==> config.mk <==
export PLATFORM = asap7
export DESIGN_NAME = esm_issue_scheduler
export DESIGN_NICKNAME = d
export VERILOG_FILES = /design/src/rtl/esm_issue_scheduler.sv
export SDC_FILE = /design/constraint.sdc
export NUM_CORES = 1
export LEC_CHECK = 0
export ABC_AREA = 1
export BUFFER_PORTS_ARGS = -buffer_cell BUFx2_ASAP7_75t_R
export CAP_MARGIN = 20
export CORE_ASPECT_RATIO = 1.75
export CORE_MARGIN = 0.5
export CORE_UTILIZATION = 45
export CORNER = TC
export DETAILED_ROUTE_END_ITERATION = 12
export PLACE_DENSITY = 0.69
export SETUP_SLACK_MARGIN = 20.0
export SLEW_MARGIN = 5
export SYNTH_ARGS = -nofsm -noshare
export SYNTH_HDL_FRONTEND = slang
export SYNTH_SLANG_ARGS = --single-unit
==> constraint.sdc <==
# times in ps, capacitances in fF
create_clock -name clk -period 930 [get_ports clk]
set_input_delay 46.5 -clock clk [delete_from_list [all_inputs] [get_ports clk]]
set_output_delay 46.5 -clock clk [all_outputs]
set_load 2 [all_outputs]
==> src/rtl/esm_issue_scheduler.sv <==
// esm_issue_scheduler: slot occupancy map, core select handshake, issue FSM.
// Define ESM_SCHED_TIMEOUT_EN to enable the issue-handshake watchdog.
module esm_issue_scheduler #(
    parameter int bs       = 16,
    parameter int core_lat = 2,
    parameter int timeout  = 64
) (
    input  logic                  clk,
    input  logic                  rst,
    input  logic                  flush,
    input  logic                  alloc_valid,
    output logic                  alloc_ready,
    output logic [$clog2(bs)-1:0] alloc_index,
    input  logic [0:bs-1]         operand_ready,
    output logic [0:bs-1]         independent_instr,
    input  logic [$clog2(bs)-1:0] core_index,
    input  logic                  core_valid,
    output logic                  issue_valid,
    output logic [$clog2(bs)-1:0] issue_index,
    input  logic                  issue_ready,
    output logic [$clog2(bs):0]   occupancy,
    output logic                  timeout_err
);

    localparam int iw = $clog2(bs);

    typedef enum logic [1:0] {
        IDLE,
        WAIT,
        ISSUE
    } state_t;

    state_t        state;
    logic [0:bs-1] occupied;
    logic [0:bs-1] occ_next;
    logic [0:bs-1] elig;
    logic [3:0]    wait_cnt;
    logic          alloc_fire;
    logic          issue_fire;
    logic          sel_ok;
    logic          any_free;
    logic [iw-1:0] free_idx;
    logic [iw:0]   occ_cnt_next;
    logic          to_expire;

    assign elig       = occupied & operand_ready;
    assign alloc_fire = alloc_valid & alloc_ready;
    assign issue_fire = (state == ISSUE) & issue_ready;
    assign sel_ok     = core_valid & independent_instr[core_index];

    // The issuing slot is occupied, so it can never be the alloc target.
    always_comb begin
        occ_next = occupied;
        if (alloc_fire) occ_next[alloc_index] = 1'b1;
        if (issue_fire) occ_next[issue_index] = 1'b0;
    end

    assign occ_cnt_next = occupancy
                        + (iw+1)'(alloc_fire)
                        - (iw+1)'(issue_fire);

    always_comb begin
        any_free = 1'b0;
        free_idx = '0;
        for (int i = bs - 1; i >= 0; i--) begin
            if (!occ_next[i]) begin
                any_free = 1'b1;
                free_idx = iw'(i);
            end
        end
    end

`ifdef ESM_SCHED_TIMEOUT_EN
    localparam int tw = $clog2(timeout + 1);

    logic [tw-1:0] to_cnt;

    assign to_expire = (state == ISSUE) & !issue_ready
                     & (to_cnt == tw'(timeout - 1));

    always_ff @(posedge clk) begin
        if (rst || flush) begin
            to_cnt      <= '0;
            timeout_err <= 1'b0;
        end else begin
            timeout_err <= to_expire;
            if (state != ISSUE || to_expire)
                to_cnt <= '0;
            else if (!issue_ready)
                to_cnt <= to_cnt + 1'b1;
        end
    end
`else
    assign to_expire   = 1'b0;
    assign timeout_err = 1'b0;
`endif

    always_ff @(posedge clk) begin
        if (rst || flush) begin
            state             <= IDLE;
            occupied          <= '0;
            occupancy         <= '0;
            alloc_ready       <= 1'b1;
            alloc_index       <= '0;
            independent_instr <= '0;
            issue_valid       <= 1'b0;
            issue_index       <= '0;
            wait_cnt          <= '0;
        end else begin
            occupied    <= occ_next;
            occupancy   <= occ_cnt_next;
            alloc_ready <= any_free;
            alloc_index <= free_idx;
            unique case (state)
                IDLE: begin
                    if (|elig) begin
                        independent_instr <= elig;
                        wait_cnt          <= 4'(core_lat);
                        state             <= WAIT;
                    end
                end
                WAIT: begin
                    if (wait_cnt == 4'd1) begin
                        independent_instr <= '0;
                        if (sel_ok) begin
                            issue_index <= core_index;
                            issue_valid <= 1'b1;
                            state       <= ISSUE;
                        end else begin
                            state <= IDLE;
                        end
                    end else begin
                        wait_cnt <= wait_cnt - 4'd1;
                    end
                end
                ISSUE: begin
                    // A watchdog expiry leaves the slot occupied for reselection.
                    if (issue_ready || to_expire) begin
                        issue_valid <= 1'b0;
                        state       <= IDLE;
                    end
                end
                default: state <= IDLE;
            endcase
        end
    end

endmodule

After elaboration in Yosys (flattened, before gate mapping)
Index checks and enable logic that the tools add are counted.
Word-level totals
  register bits: 53
  input bits: 26
  logic and storage cells: 110
Operators by class
  add/sub/neg operators: 3
  $lt $le $gt $ge: 5
  equal/unequal tests: 8
  mux-type cells: 40
  bitwise operators: 25
  reduce and logical (&&, ||, !) cells: 17
Operator list (number)
  $mux W16: 4
  $mux W4: 10
  $and A16 B16 Y16: 2
  $pmux W16 S2: 1
  $reduce_or A16 Y1: 2
  $not A16 Y16: 1
  $or A16 B16 Y16: 1
  $ge A5 B5 Y1 const B: 3
  $not A1 Y1: 15
  $not A4 Y5: 3
  $mux W2: 6
  $mux W3: 4
  $reduce_and A3 Y1: 4
  $lt A5 B1 Y1 const B: 2
  $ne A2 B2 Y1 const B: 5
  $mux W1: 9
  $reduce_or A9 Y1: 1
  $demux W1 S4: 2
  $pmux W4 S2: 1
  $pmux W2 S3: 1
  $add A5 B1 Y5: 1
  $reduce_or A5 Y1: 1
  $sub A5 B1 Y5: 1
  $bmux W1 S4: 1
  other kinds (13): 17

Logic depth before layout (Yosys ltp)
Gate-level depths: netlist of the first run.
  depth in word-level cells: 24
  gate-level depth with buffers: 13
  mapped depth without buffers: 13

Worst setup path before layout of the first run
OpenSTA, ideal clock, no wires.
  path kind: register to register
  start: reg state[1]
  end: reg occupancy[4]
  library setup time: 18.2 ps
  arrival time: 283.5 ps
  required time: 911.8 ps
  slack: 628.3 ps
  cell stages (with the launch flop): 10
  path buffers: 0
  path through: DFFHQNx1 INVx2 NAND3x2 XOR2x2 NOR2x1 FAx1 AND2x2 AOI22x1 AOI21x1 OA21x2
Between the ends
  cells in the longest elaborated chain, start to end: 3
Ends and longest elaborated chain
  start, declared: RTL line 33  | state_t state;
  start signal, assigned: RTL line 100  | state <= IDLE;
  start signal, assigned: RTL line 119  | state <= WAIT;
  start signal, assigned: RTL line 128  | state <= ISSUE;
  $eq A2 B2 Y1: RTL line 48  | assign issue_fire = (state == ISSUE) & issue_ready;
  $and A1 B1 Y1: RTL line 48
  $sub A5 B1 Y5: RTL line 60  | - (iw+1)'(issue_fire);
  end signal, assigned: RTL line 111  | occupancy <= occ_cnt_next;
  end, declared: RTL line 21  | output logic [$clog2(bs):0] occupancy,
Every way passes these cells.
A chain may end at the register's enable or synchronous reset.

Final worst setup path of the first run
  start: reg occupied[0] (netlist bit)
  end: reg independent_instr[15] (netlist bit)
Between the ends
  cells in the longest elaborated chain, start to end: 4
Ends and longest elaborated chain
  start, declared: RTL line 34  | logic [0:bs-1] occupied;
  start signal, assigned: RTL line 110  | occupied <= occ_next;
  $and A16 B16 Y16: RTL line 46  | assign elig = occupied & operand_ready;
  $reduce_or A16 Y1: RTL line 116  | if (|elig) begin
  $ne A2 B2 Y1 (no line)
  $reduce_and A3 Y1 (no line)
  end signal, assigned: RTL line 117  | independent_instr <= elig;
  end, declared: RTL line 15  | output logic [0:bs-1] independent_instr,
Every way passes these cells.

==> results.ini, run 1 <==
[global_routing]
grt.overflow.total = 0
grt_max_degree = 37
grt_pass1_wl_mm = 1.48
first_global_vias = 3312
globalRouteTotalUtil_pct = 9.30

[final_layout]
postLayoutCellArea_um2 = 53.4
drive_gt1_share_pct = 31.5
n_fill_cell = 607
regArea_um2 = 15.5
multi_input_comb_area_um2 = 26.2
layoutNonFillerInstCount = 561
areaGrowthSynthToFinish_pct = 13.9
finalCoreUtilization_pct = 52.6
fin_nets = 489
antenna_cells = 0

[clock_network]
cts_tree = done
hold_buffers = 0
cts_buffer_depth = 2
htree_levels = 2
clock_latency_ps = 60
numCtsBuffers = 5
clk_pin_slew_worst_paths_ps = 30
cts.sink_count = 53
post-cts-setup-buffer-count = 0
cts-root-buf = BUFx4
ctsResizeCount = 0

[logic_synthesis]
yosysMostFrequentCell = INVx1
ys_warn_count = 1
synth_cell_types = 34
mappedNetlistArea_um2 = 46.9
synth-seq-cells = 53
synth_common_cells = INVx1, DFFHQNx1, NOR2x1
syn_inst = 410
synth_top_cell_by_area = DFFHQNx1
synth_nets = 437
synthArstFlopShare_pct = 0
synth_ff_type = DFFHQNx1
syn_area_per_cell_um2 = 0.114
synth_seq_area_share_pct = 32.9
synth_area_leaders = DFFHQNx1, AOI21x1, NOR2x1
synth.top_cell.area_share_pct = 32.9

[floorplan]
std_cell_rows = 49
die-area_um2 = 126
initial_core_util_pct = 46.2
io_pins = 58
fp.dieW_um = 8.72
die_h_um = 14.5
fp.coreArea_um2 = 101

[min_path]
hold_end = issue_index[2]
whs_path_depth = 2
min_path_type = primary input to flip-flop
hp-start = core_index[2]

[routing]
wl_per_cell_um = 1.61
drt-initial-drc-count = 58
firstDrtPassIters = 2
route.detailed.drc = 0
totalWireLength_um = 906
vias = 3311
ant_nets = 0
viasPerCell = 5.90

[worst_setup_path]
cp-end-kind = flip-flop
cp-start-kind = flip-flop
rrSetupSlack_ps = 583
cp.required_ps = 974
reg2reg_depth = 8
path_class = flip-flop to flip-flop
reg2reg_from = occupied[0]
r2r_end = independent_instr[15]
cp_max_fo = 18
arrival_ps = 391

[pwr]
ir_drop_v = 0.000651
clkPwrFrac_pct = 30.4
power_leakage_nw = 49.8
comb_power_share_pct = 10.1
p_int_mw = 0.0851
seqPwrFrac_pct = 59.5
switching_share_pct = 25.5
power_density_mw_per_mm2 = 2140
p_sw_mw = 0.0292

[sta]
finalSetupTns_ps = 0
fin_ws_ps = 583
timing.fmax_ghz = 2.88
rsz0062_at_grt = false
hold_violations = 0
finalCritPeriodShare_pct = 37.3
finClkSkew_ps = 4.39
setup_viol = 0
min_period_ps = 347
drv_slew = 0
tightest_slew_ps = 221
slew_headroom_pct = 30.8

[placement]
portBuffers = 56
gp_congestion = 0.539
pre_cts_ws_ps = 585
placed_cells = 553
hpwl_um = 754
placed_area_um2 = 52.6

[status]
outcome = finished clean

[flow_run]
cap_violations = 0

[routing by layer]
layer | share of wire, % | routed length (um) | GRT usage, %
M2 | 33 | 295 | 16.4
M3 | 57 | 514 | 21.6
M4 | 4.7 | 43 | 2.08
M5 | 5.8 | 53 | 4.49
M6 | 0 | 0 | 0
M7 | 0 | 0 | 0
[stage by stage]
stage	hold slack (ps)	power, mW
floorplan	53.3	0.0798
global placement	61.6	0.0825
detailed placement	61.5	0.0826
CTS	11.1	0.115
global route	10.5	0.117
finish	13.1	0.114
[cells in the final DEF, fill, tap and decap left out, drive strengths merged]
| master | instances |
|---|---|
| AO32 | 1 |
| NAND2 | 39 |
| FA | 1 |
| TIELO | 1 |
| NOR3 | 2 |
| OA21 | 20 |
| AND2 | 15 |
| AOI211 | 2 |
| XOR2 | 3 |
| OR2 | 17 |
| INV | 88 |
| AO21 | 34 |
| NAND3 | 3 |
| OAI21 | 10 |
| DFFHQN | 53 |
| AND3 | 10 |
| NOR2 | 42 |
| OR4 | 1 |
| AOI22 | 1 |
| AND5 | 2 |
| OA211 | 1 |
| AOI21 | 36 |
| BUF | 63 |
| OR3 | 14 |
| AND4 | 4 |
[layout make-up]
class / count / area share, %
Inverter: 87 / 7.51
Tap cell: 98 / 5.35
Clock buffer: 7 / 1.31
Tie cell: 1 / 0.0819
Clock inverter: 1 / 0.137
Sequential cell: 53 / 28.9
Timing Repair Buffer: 56 / 7.64
Multi-Input combinational cell: 258 / 49.0
[state kept, by name, summed over array words and instances, names as in the netlist]
name / count
independent_instr: 16
state: 2
wait_cnt: 4
occupancy: 5
issue_valid: 1
occupied: 16
alloc_ready: 1
alloc_index: 4
issue_index: 4
[power by group through the flow]
stage	Clock [mW]	Sequential (mW)	Combinational, mW
floorplan	0	0.0709	0.00890
global placement	0	0.0710	0.0115
detailed placement	0	0.0710	0.0115
CTS	0.0350	0.0680	0.0116
global route	0.0371	0.0680	0.0121
finish	0.0348	0.0680	0.0115
[how the worst max path moves through the flow]
stage	end	from	cells past startpoint	slack, ps
2_1_floorplan	occupancy[4]	state[1]	9	628
3_3_place_gp	independent_instr[15]	operand_ready[4]	9	588
6_report	independent_instr[15]	occupied[0]	8	583
5_1_grt	independent_instr[15]	occupied[8]	8	567
3_5_place_dp	independent_instr[15]	operand_ready[4]	9	585
4_1_cts	independent_instr[15]	occupied[0]	8	582
[critical path, cell delays in order, from the launching register on]
cell and delay (ps):
DFFHQNx1 66, INVx2 11, NAND2x1 15, AND4x1 32, AND5x1 36, AO21x2 46
OA21x2 83, NAND2x1 22, AOI21x1 15
[kinds of logic after synthesis]
| logic type | Yosys count | share of synthesized area (%) |
|---|---|---|
| AOI/OAI and AO/OA | 105 | 23.7 |
| adders and majority gates | 1 | 0.435 |
| xor gates and xnor gates | 3 | 1.03 |
| other | 1 | 0.0933 |
| DFF | 53 | 32.9 |
| and+or+nand+nor | 149 | 30.6 |
| buffers and inverters | 98 | 11.1 |
No activity file was read; power rests on OpenSTA's default activity.
==> run 2: changes to the inputs <==
==> constraint.sdc (replaced) <==
# times in ps, capacitances in fF
create_clock -name clk -period 360 [get_ports clk]
set_input_delay 18 -clock clk [delete_from_list [all_inputs] [get_ports clk]]
set_output_delay 18 -clock clk [all_outputs]
set_load 2 [all_outputs]
==> run 2 against run 1 <==
Against the previous run: critical path depth rose by 1; clock power rose to 2.6 times the previous value; global-route usage rose by 0.15 points; via count rose by 2.5%; sequential power rose to 2.6 times the previous value; non-clock buffer count rose by 25; flip-flop and latch count did not move; sequential share of layout area fell by 1.0 points; wire length rose by 2.9%; largest power group unchanged; highest routed layer unchanged.
==> results.ini, run 2 (synthesized netlist as in run 1, its figures left out) <==
[final_layout]
fin_nets = 514  ; was 489
layoutNonFillerInstCount = 586  ; was 561
n_fill_cell = 601  ; was 607
drive_gt1_share_pct = 35.0  ; was 31.5%
antenna_cells = 0  ; unchanged
final_cell_mix = BUFx2, INVx1, DFFHQNx1, NOR2x1, AOI21x1  ; was INVx1, BUFx2, DFFHQNx1, NOR2x1, AOI21x1
finalCoreUtilization_pct = 54.6  ; was 52.6%
areaGrowthSynthToFinish_pct = 18.0  ; was 13.9%
final_common_cell = BUFx2  ; was INVx1
largestRegisters = independent_instr x16, occupied x16, occupancy x5  ; unchanged

[routing]
drt-initial-drc-count = 14  ; was 58
drt-m2-wl_um = 312  ; was 295 um
wl_per_cell_um = 1.59  ; was 1.61 um
dr_wl_m4_um = 42  ; was 43 um
route.detailed.drc = 0  ; unchanged
m3_length_um = 542  ; was 514 um
viasPerCell = 5.79  ; was 5.90
ant_nets = 0  ; unchanged
firstDrtPassIters = 3  ; was 2
totalWireLength_um = 932  ; was 906 um
vias = 3394  ; was 3311

[pwr]
power_leakage_nw = 52.0  ; was 49.8 nW
ir_drop_v = 0.00203  ; was 0.000651 V
design_power_total_mw = 0.300  ; was 0.114 mW
power_density_mw_per_mm2 = 5430  ; was 2140 mW/mm2

[worst_setup_path]
worst_path_max_delay_cell = DFFHQNx1  ; was OA21x2
path_class = flip-flop to flip-flop  ; unchanged
cp_max_fo = 5  ; was 18
cp-start-kind = flip-flop  ; unchanged
max_stage_delay_ps = 77  ; was 83 ps
arrival_ps = 369  ; was 391 ps
path_cells = INVx2 -> NAND3x2 -> XOR2x2 -> NOR2x1 -> FAx1 -> AND2x2 -> AOI22x1 -> AOI21x1 -> OA21x2  ; was INVx2 -> NAND2x1 -> AND4x1 -> AND5x1 -> AO21x2 -> OA21x2 -> NAND2x1 -> AOI21x1
cp-end-kind = flip-flop  ; unchanged
cp.required_ps = 411  ; was 974 ps

[clock_network]
ctsResizeCount = 0  ; unchanged
cts.sink_count = 53  ; unchanged
numCtsBuffers = 5  ; unchanged
clock_latency_ps = 60  ; about the same
cts-root-buf = BUFx4  ; unchanged
htree_levels = 2  ; unchanged
cts_tree = done  ; unchanged
clk_pin_slew_worst_paths_ps = 29  ; was 30 ps
cts_buffer_depth = 2  ; unchanged

[placement]
portBuffers = 56  ; unchanged
hpwl_um = 761  ; was 754 um
gp_congestion = 0.533  ; was 0.539
placed_cells = 557  ; was 553

[floorplan]
io_pins = 58  ; unchanged
fp.dieW_um = 8.72  ; unchanged
die-area_um2 = 126  ; unchanged
initial_core_util_pct = 46.2  ; unchanged
die_h_um = 14.5  ; unchanged
std_cell_rows = 49  ; unchanged
fp.coreArea_um2 = 101  ; unchanged

[sta]
finalCritPeriodShare_pct = 88.5  ; was 37.3%
tightest_slew_ps = 164  ; was 221 ps
timing.fmax_ghz = 3.14  ; was 2.88 GHz
finalSetupTns_ps = 0  ; unchanged
finClkSkew_ps = 3.91  ; was 4.39 ps
setup_viol = 0  ; unchanged
drv_slew = 0  ; unchanged
slew_headroom_pct = 48.6  ; was 30.8%
min_period_ps = 319  ; was 347 ps
rsz0062_at_grt = false  ; unchanged
hold_violations = 0  ; unchanged

[flow_run]
cap_violations = 0  ; unchanged

[global_routing]
first_global_vias = 3421  ; was 3312
grt_max_degree = 27  ; was 37
grt.overflow.total = 0  ; unchanged
globalRouteTotalUtil_pct = 9.45  ; was 9.30%
grt_pass1_wl_mm = 1.50  ; was 1.48 mm

[status]
outcome = finished clean  ; unchanged

[min_path]
min_path_type = primary input to flip-flop  ; unchanged

[run 2: path summary, 6_finish.rpt]
check	from	endpoint	slack, ps	cells past startpoint
setup / recovery	state[1]	occupancy[4]	41	9
setup reg to reg	state[1]	occupancy[4]	41	9
hold / removal	operand_ready[0]	independent_instr[0]	2	4
hold reg to reg	issue_valid	issue_valid	62	1
[run 2: cell type report]
class	instances	area, um2	share of cell area (%)
clock buffer	7	0.700	1.26
clock inverter	1	0.0729	0.132
inverter	87	4.01	7.24
multi-input combinational	258	26.2	47.3
sequential	53	15.5	27.9
tap	98	2.86	5.16
tie	1	0.0437	0.0790
timing repair buffer	81	6.02	10.9
[run 2: metal layers]
layer  up-vias  track usage, %  share of wire (%)
M1        1436               -                  -
M2        1795            16.6                 33
M3         125            22.9                 58
M4          38            2.08                4.5
M5           0            3.44                3.8
M6           0               0                  0
M7           -               0                  0
[run 2: metrics by stage]
step	hold slack [ps]	setup slack, ps	area (um2)
6_report	1.60	41.3	55.3
5_1_grt	0.162	31.3	55.3
4_1_cts	1.47	41.2	55.3
3_5_place_dp	48.6	40.3	53.0
3_3_place_gp	48.8	46.8	53.0
2_1_floorplan	24.8	58.3	46.9
[run 2: what timing repair did]
item                                   4_1_cts  5_1_grt
hold buffers                                20        1
endpoints found under the hold margin       19        1
setup buffers                                0        0
[run 2: critical path, delay by kind of cell (launching register included)]
family	cells	cell delay, ps
flip-flops	1	77
AND/OR/NAND/NOR	3	73
XOR/XNOR	1	42
adder cells (fa/ha/maj)	1	34
AO/OA/AOI/OAI	3	58
buffers and inverters	1	25
[run 2: report_power, final]
part	switching, mW	internal (mW)	total [mW]	leakage [nW]
registers	0.00145	0.174	0.176	11.6
logic	0.0197	0.0150	0.0348	39.5
clock network	0.0557	0.0343	0.0900	0.878
==> run 3: changes to the inputs <==
--- a/config.mk
+++ b/config.mk
@@ -10,10 +10,10 @@
 export CAP_MARGIN = 20
 export CORE_ASPECT_RATIO = 1.75
 export CORE_MARGIN = 0.5
-export CORE_UTILIZATION = 45
+export CORE_UTILIZATION = 60
 export CORNER = TC
 export DETAILED_ROUTE_END_ITERATION = 12
-export PLACE_DENSITY = 0.69
+export PLACE_DENSITY = 0.87
 export SETUP_SLACK_MARGIN = 20.0
 export SLEW_MARGIN = 5
 export SYNTH_ARGS = -nofsm -noshare
==> constraint.sdc (replaced) <==
# times in ps, capacitances in fF
create_clock -name clk -period 390 [get_ports clk]
set_input_delay 19.5 -clock clk [delete_from_list [all_inputs] [get_ports clk]]
set_output_delay 19.5 -clock clk [all_outputs]
set_load 2 [all_outputs]
==> run 3 against run 2 <==
Against the previous run: sequential share of layout area grew 0.33 points; non-clock buffer count is 4 lower; critical path type unchanged; setup slack gained 27 ps; critical path depth did not move; critical endpoint unchanged; final cell count down 2.7%; largest power group unchanged.
==> results.ini, run 3 (synthesized netlist as in run 1, its figures left out) <==
[clock_network]
cts_buffer_depth = 2  ; unchanged
cts-root-buf = BUFx4  ; unchanged
cts.sink_count = 53  ; unchanged
cts_tree = done  ; unchanged
numCtsBuffers = 5  ; unchanged
clock_latency_ps = 61  ; was 60 ps
htree_levels = 2  ; unchanged
clk_pin_slew_worst_paths_ps = 32  ; was 29 ps

[worst_setup_path]
cp_num_buf_inv = 1  ; unchanged
crit_family = flip-flops  ; unchanged
cp-startpoint = state[1]  ; unchanged
reg2reg_from = state[1]  ; unchanged
cp.required_ps = 439  ; was 411 ps
path_cells = INVx2 -> NAND3x2 -> XOR2x2 -> NOR2x1 -> FAx1 -> AND2x2 -> AOI22x1 -> AOI21x1 -> OA21x2  ; unchanged
cp-start-kind = flip-flop  ; unchanged
worst_path_max_delay_cell = DFFHQNx1  ; unchanged
max_stage_delay_ps = 78  ; was 77 ps
path_class = flip-flop to flip-flop  ; unchanged
cp_max_fo = 5  ; unchanged
cp-end-kind = flip-flop  ; unchanged
arrival_ps = 371  ; was 369 ps

[pwr]
ir_drop_v = 0.00264  ; was 0.00203 V
power_leakage_nw = 51.7  ; was 52.0 nW
power_density_mw_per_mm2 = 5050  ; was 5430 mW/mm2

[placement]
hpwl_um = 753  ; was 761 um
portBuffers = 56  ; unchanged
gp_congestion = 0.607  ; was 0.533

[routing]
viasPerCell = 6.11  ; was 5.79
drt-initial-drc-count = 40  ; was 14
wl_per_cell_um = 1.59  ; about the same
firstDrtPassIters = 4  ; was 3
vias = 3480  ; was 3394
route.detailed.drc = 0  ; unchanged
ant_nets = 0  ; unchanged
totalWireLength_um = 907  ; was 932 um

[min_path]
min_path_type = primary input to flip-flop  ; unchanged
hp-start = core_index[2]  ; was operand_ready[0]

[sta]
rsz0062_at_grt = false  ; unchanged
finalSetupTns_ps = 0  ; unchanged
finalCritPeriodShare_pct = 82.4  ; was 88.5%
whs_ps = 2.20  ; was 1.60 ps
finClkSkew_ps = 5.16  ; was 3.91 ps
tightest_slew_ps = 113  ; was 164 ps
slew_headroom_pct = 64.8  ; was 48.6%
min_period_ps = 321  ; was 319 ps
hold_violations = 0  ; unchanged
drv_slew = 0  ; unchanged
timing.fmax_ghz = 3.11  ; was 3.14 GHz
setup_viol = 0  ; unchanged

[final_layout]
drive_gt1_share_pct = 34.5  ; was 35.0%
regArea_um2 = 15.5  ; unchanged
fin_nets = 510  ; was 514
largestRegisters = independent_instr x16, occupied x16, occupancy x5  ; unchanged
antenna_cells = 0  ; unchanged
areaGrowthSynthToFinish_pct = 16.6  ; was 18.0%
n_fill_cell = 445  ; was 601
final_cell_mix = INVx1, BUFx2, DFFHQNx1, NOR2x1, AOI21x1  ; was BUFx2, INVx1, DFFHQNx1, NOR2x1, AOI21x1
final_common_cell = INVx1  ; was BUFx2
multi_input_comb_area_um2 = 26.2  ; unchanged

[floorplan]
fp.coreArea_um2 = 77.1  ; was 101 um2
die-area_um2 = 97.5  ; was 126 um2
die_h_um = 12.7  ; was 14.5 um
initial_core_util_pct = 60.8  ; was 46.2%
fp.dieW_um = 7.68  ; was 8.72 um
std_cell_rows = 43  ; was 49
io_pins = 58  ; unchanged

[global_routing]
grt_max_degree = 19  ; was 27
grt.overflow.total = 0  ; unchanged
globalRouteTotalUtil_pct = 12.2  ; was 9.45%
grt_pass1_wl_mm = 1.48  ; was 1.50 mm
first_global_vias = 3485  ; was 3421

[status]
outcome = finished clean  ; unchanged

[flow_run]
cap_violations = 0  ; unchanged

run 3: cell count changes in the layout (fill, tap and decap cells not counted):
cell    change
INVx6       +1
BUFx2       -5
INVx3       +1
BUFx4f      -1
run 3: where the power goes:
part	total (mW)	internal, mW	switching, mW
registers	0.162	0.161	0.00132
logic	0.0315	0.0133	0.0181
clock network	0.0828	0.0275	0.0553
total	0.276	0.202	0.0747
run 3: worst min-delay path, delay by kind of cell:
| kind | cells | cell delay (ps) |
|---|---|---|
| buffers and inverters | 2 | 37 |
| AOI/OAI and AO/OA | 1 | 25 |
run 3: final cells by class:
cell class,instances,area share [%]
multi-input combinational,258,47.9
sequential,53,28.3
timing repair buffer,77,10.5
inverter,87,7.33
tap,86,4.58
clock buffer,5,0.933
clock inverter,3,0.480
tie,1,0.0800
run 3: final timing paths:
path	slack, ps	depth (start not counted)	endpoint
setup / recovery	69	9	occupancy[4]
hold / removal	2	3	issue_index[2]
setup reg to reg	69	9	occupancy[4]
hold reg to reg	61	1	issue_valid
run 3: what timing repair did:
action,4_1_cts,5_1_grt
setup buffers,0,0
hold endpoints to repair,15,2
hold buffers,15,2
resized for setup,0,0
run 3: through the flow:
step,total power [mW],worst slack [ps],utilization (%),instance area (um2),std cells
global route,0.283,57.9,70.9,54.7,570
global placement,0.197,74.4,68.3,52.7,545
floorplan,0.190,88.3,-,46.9,410
CTS,0.276,69.1,70.8,54.6,568
detailed placement,0.198,71.8,68.3,52.7,545
finish,0.276,68.6,70.9,54.7,570
run 3: metal layers:
metal | wire [um] | part of all wire [%] | vias up | global-route usage, %
M5 | 41 | 4.5 | 0 | 4.28
M6 | 0 | 0 | 0 | 0
M3 | 535 | 59 | 166 | 30.1
M4 | 52 | 5.7 | 50 | 2.09
M7 | 0 | 0 | - | 0
M1 | - | - | 1428 | -
M2 | 277 | 31 | 1836 | 21.2
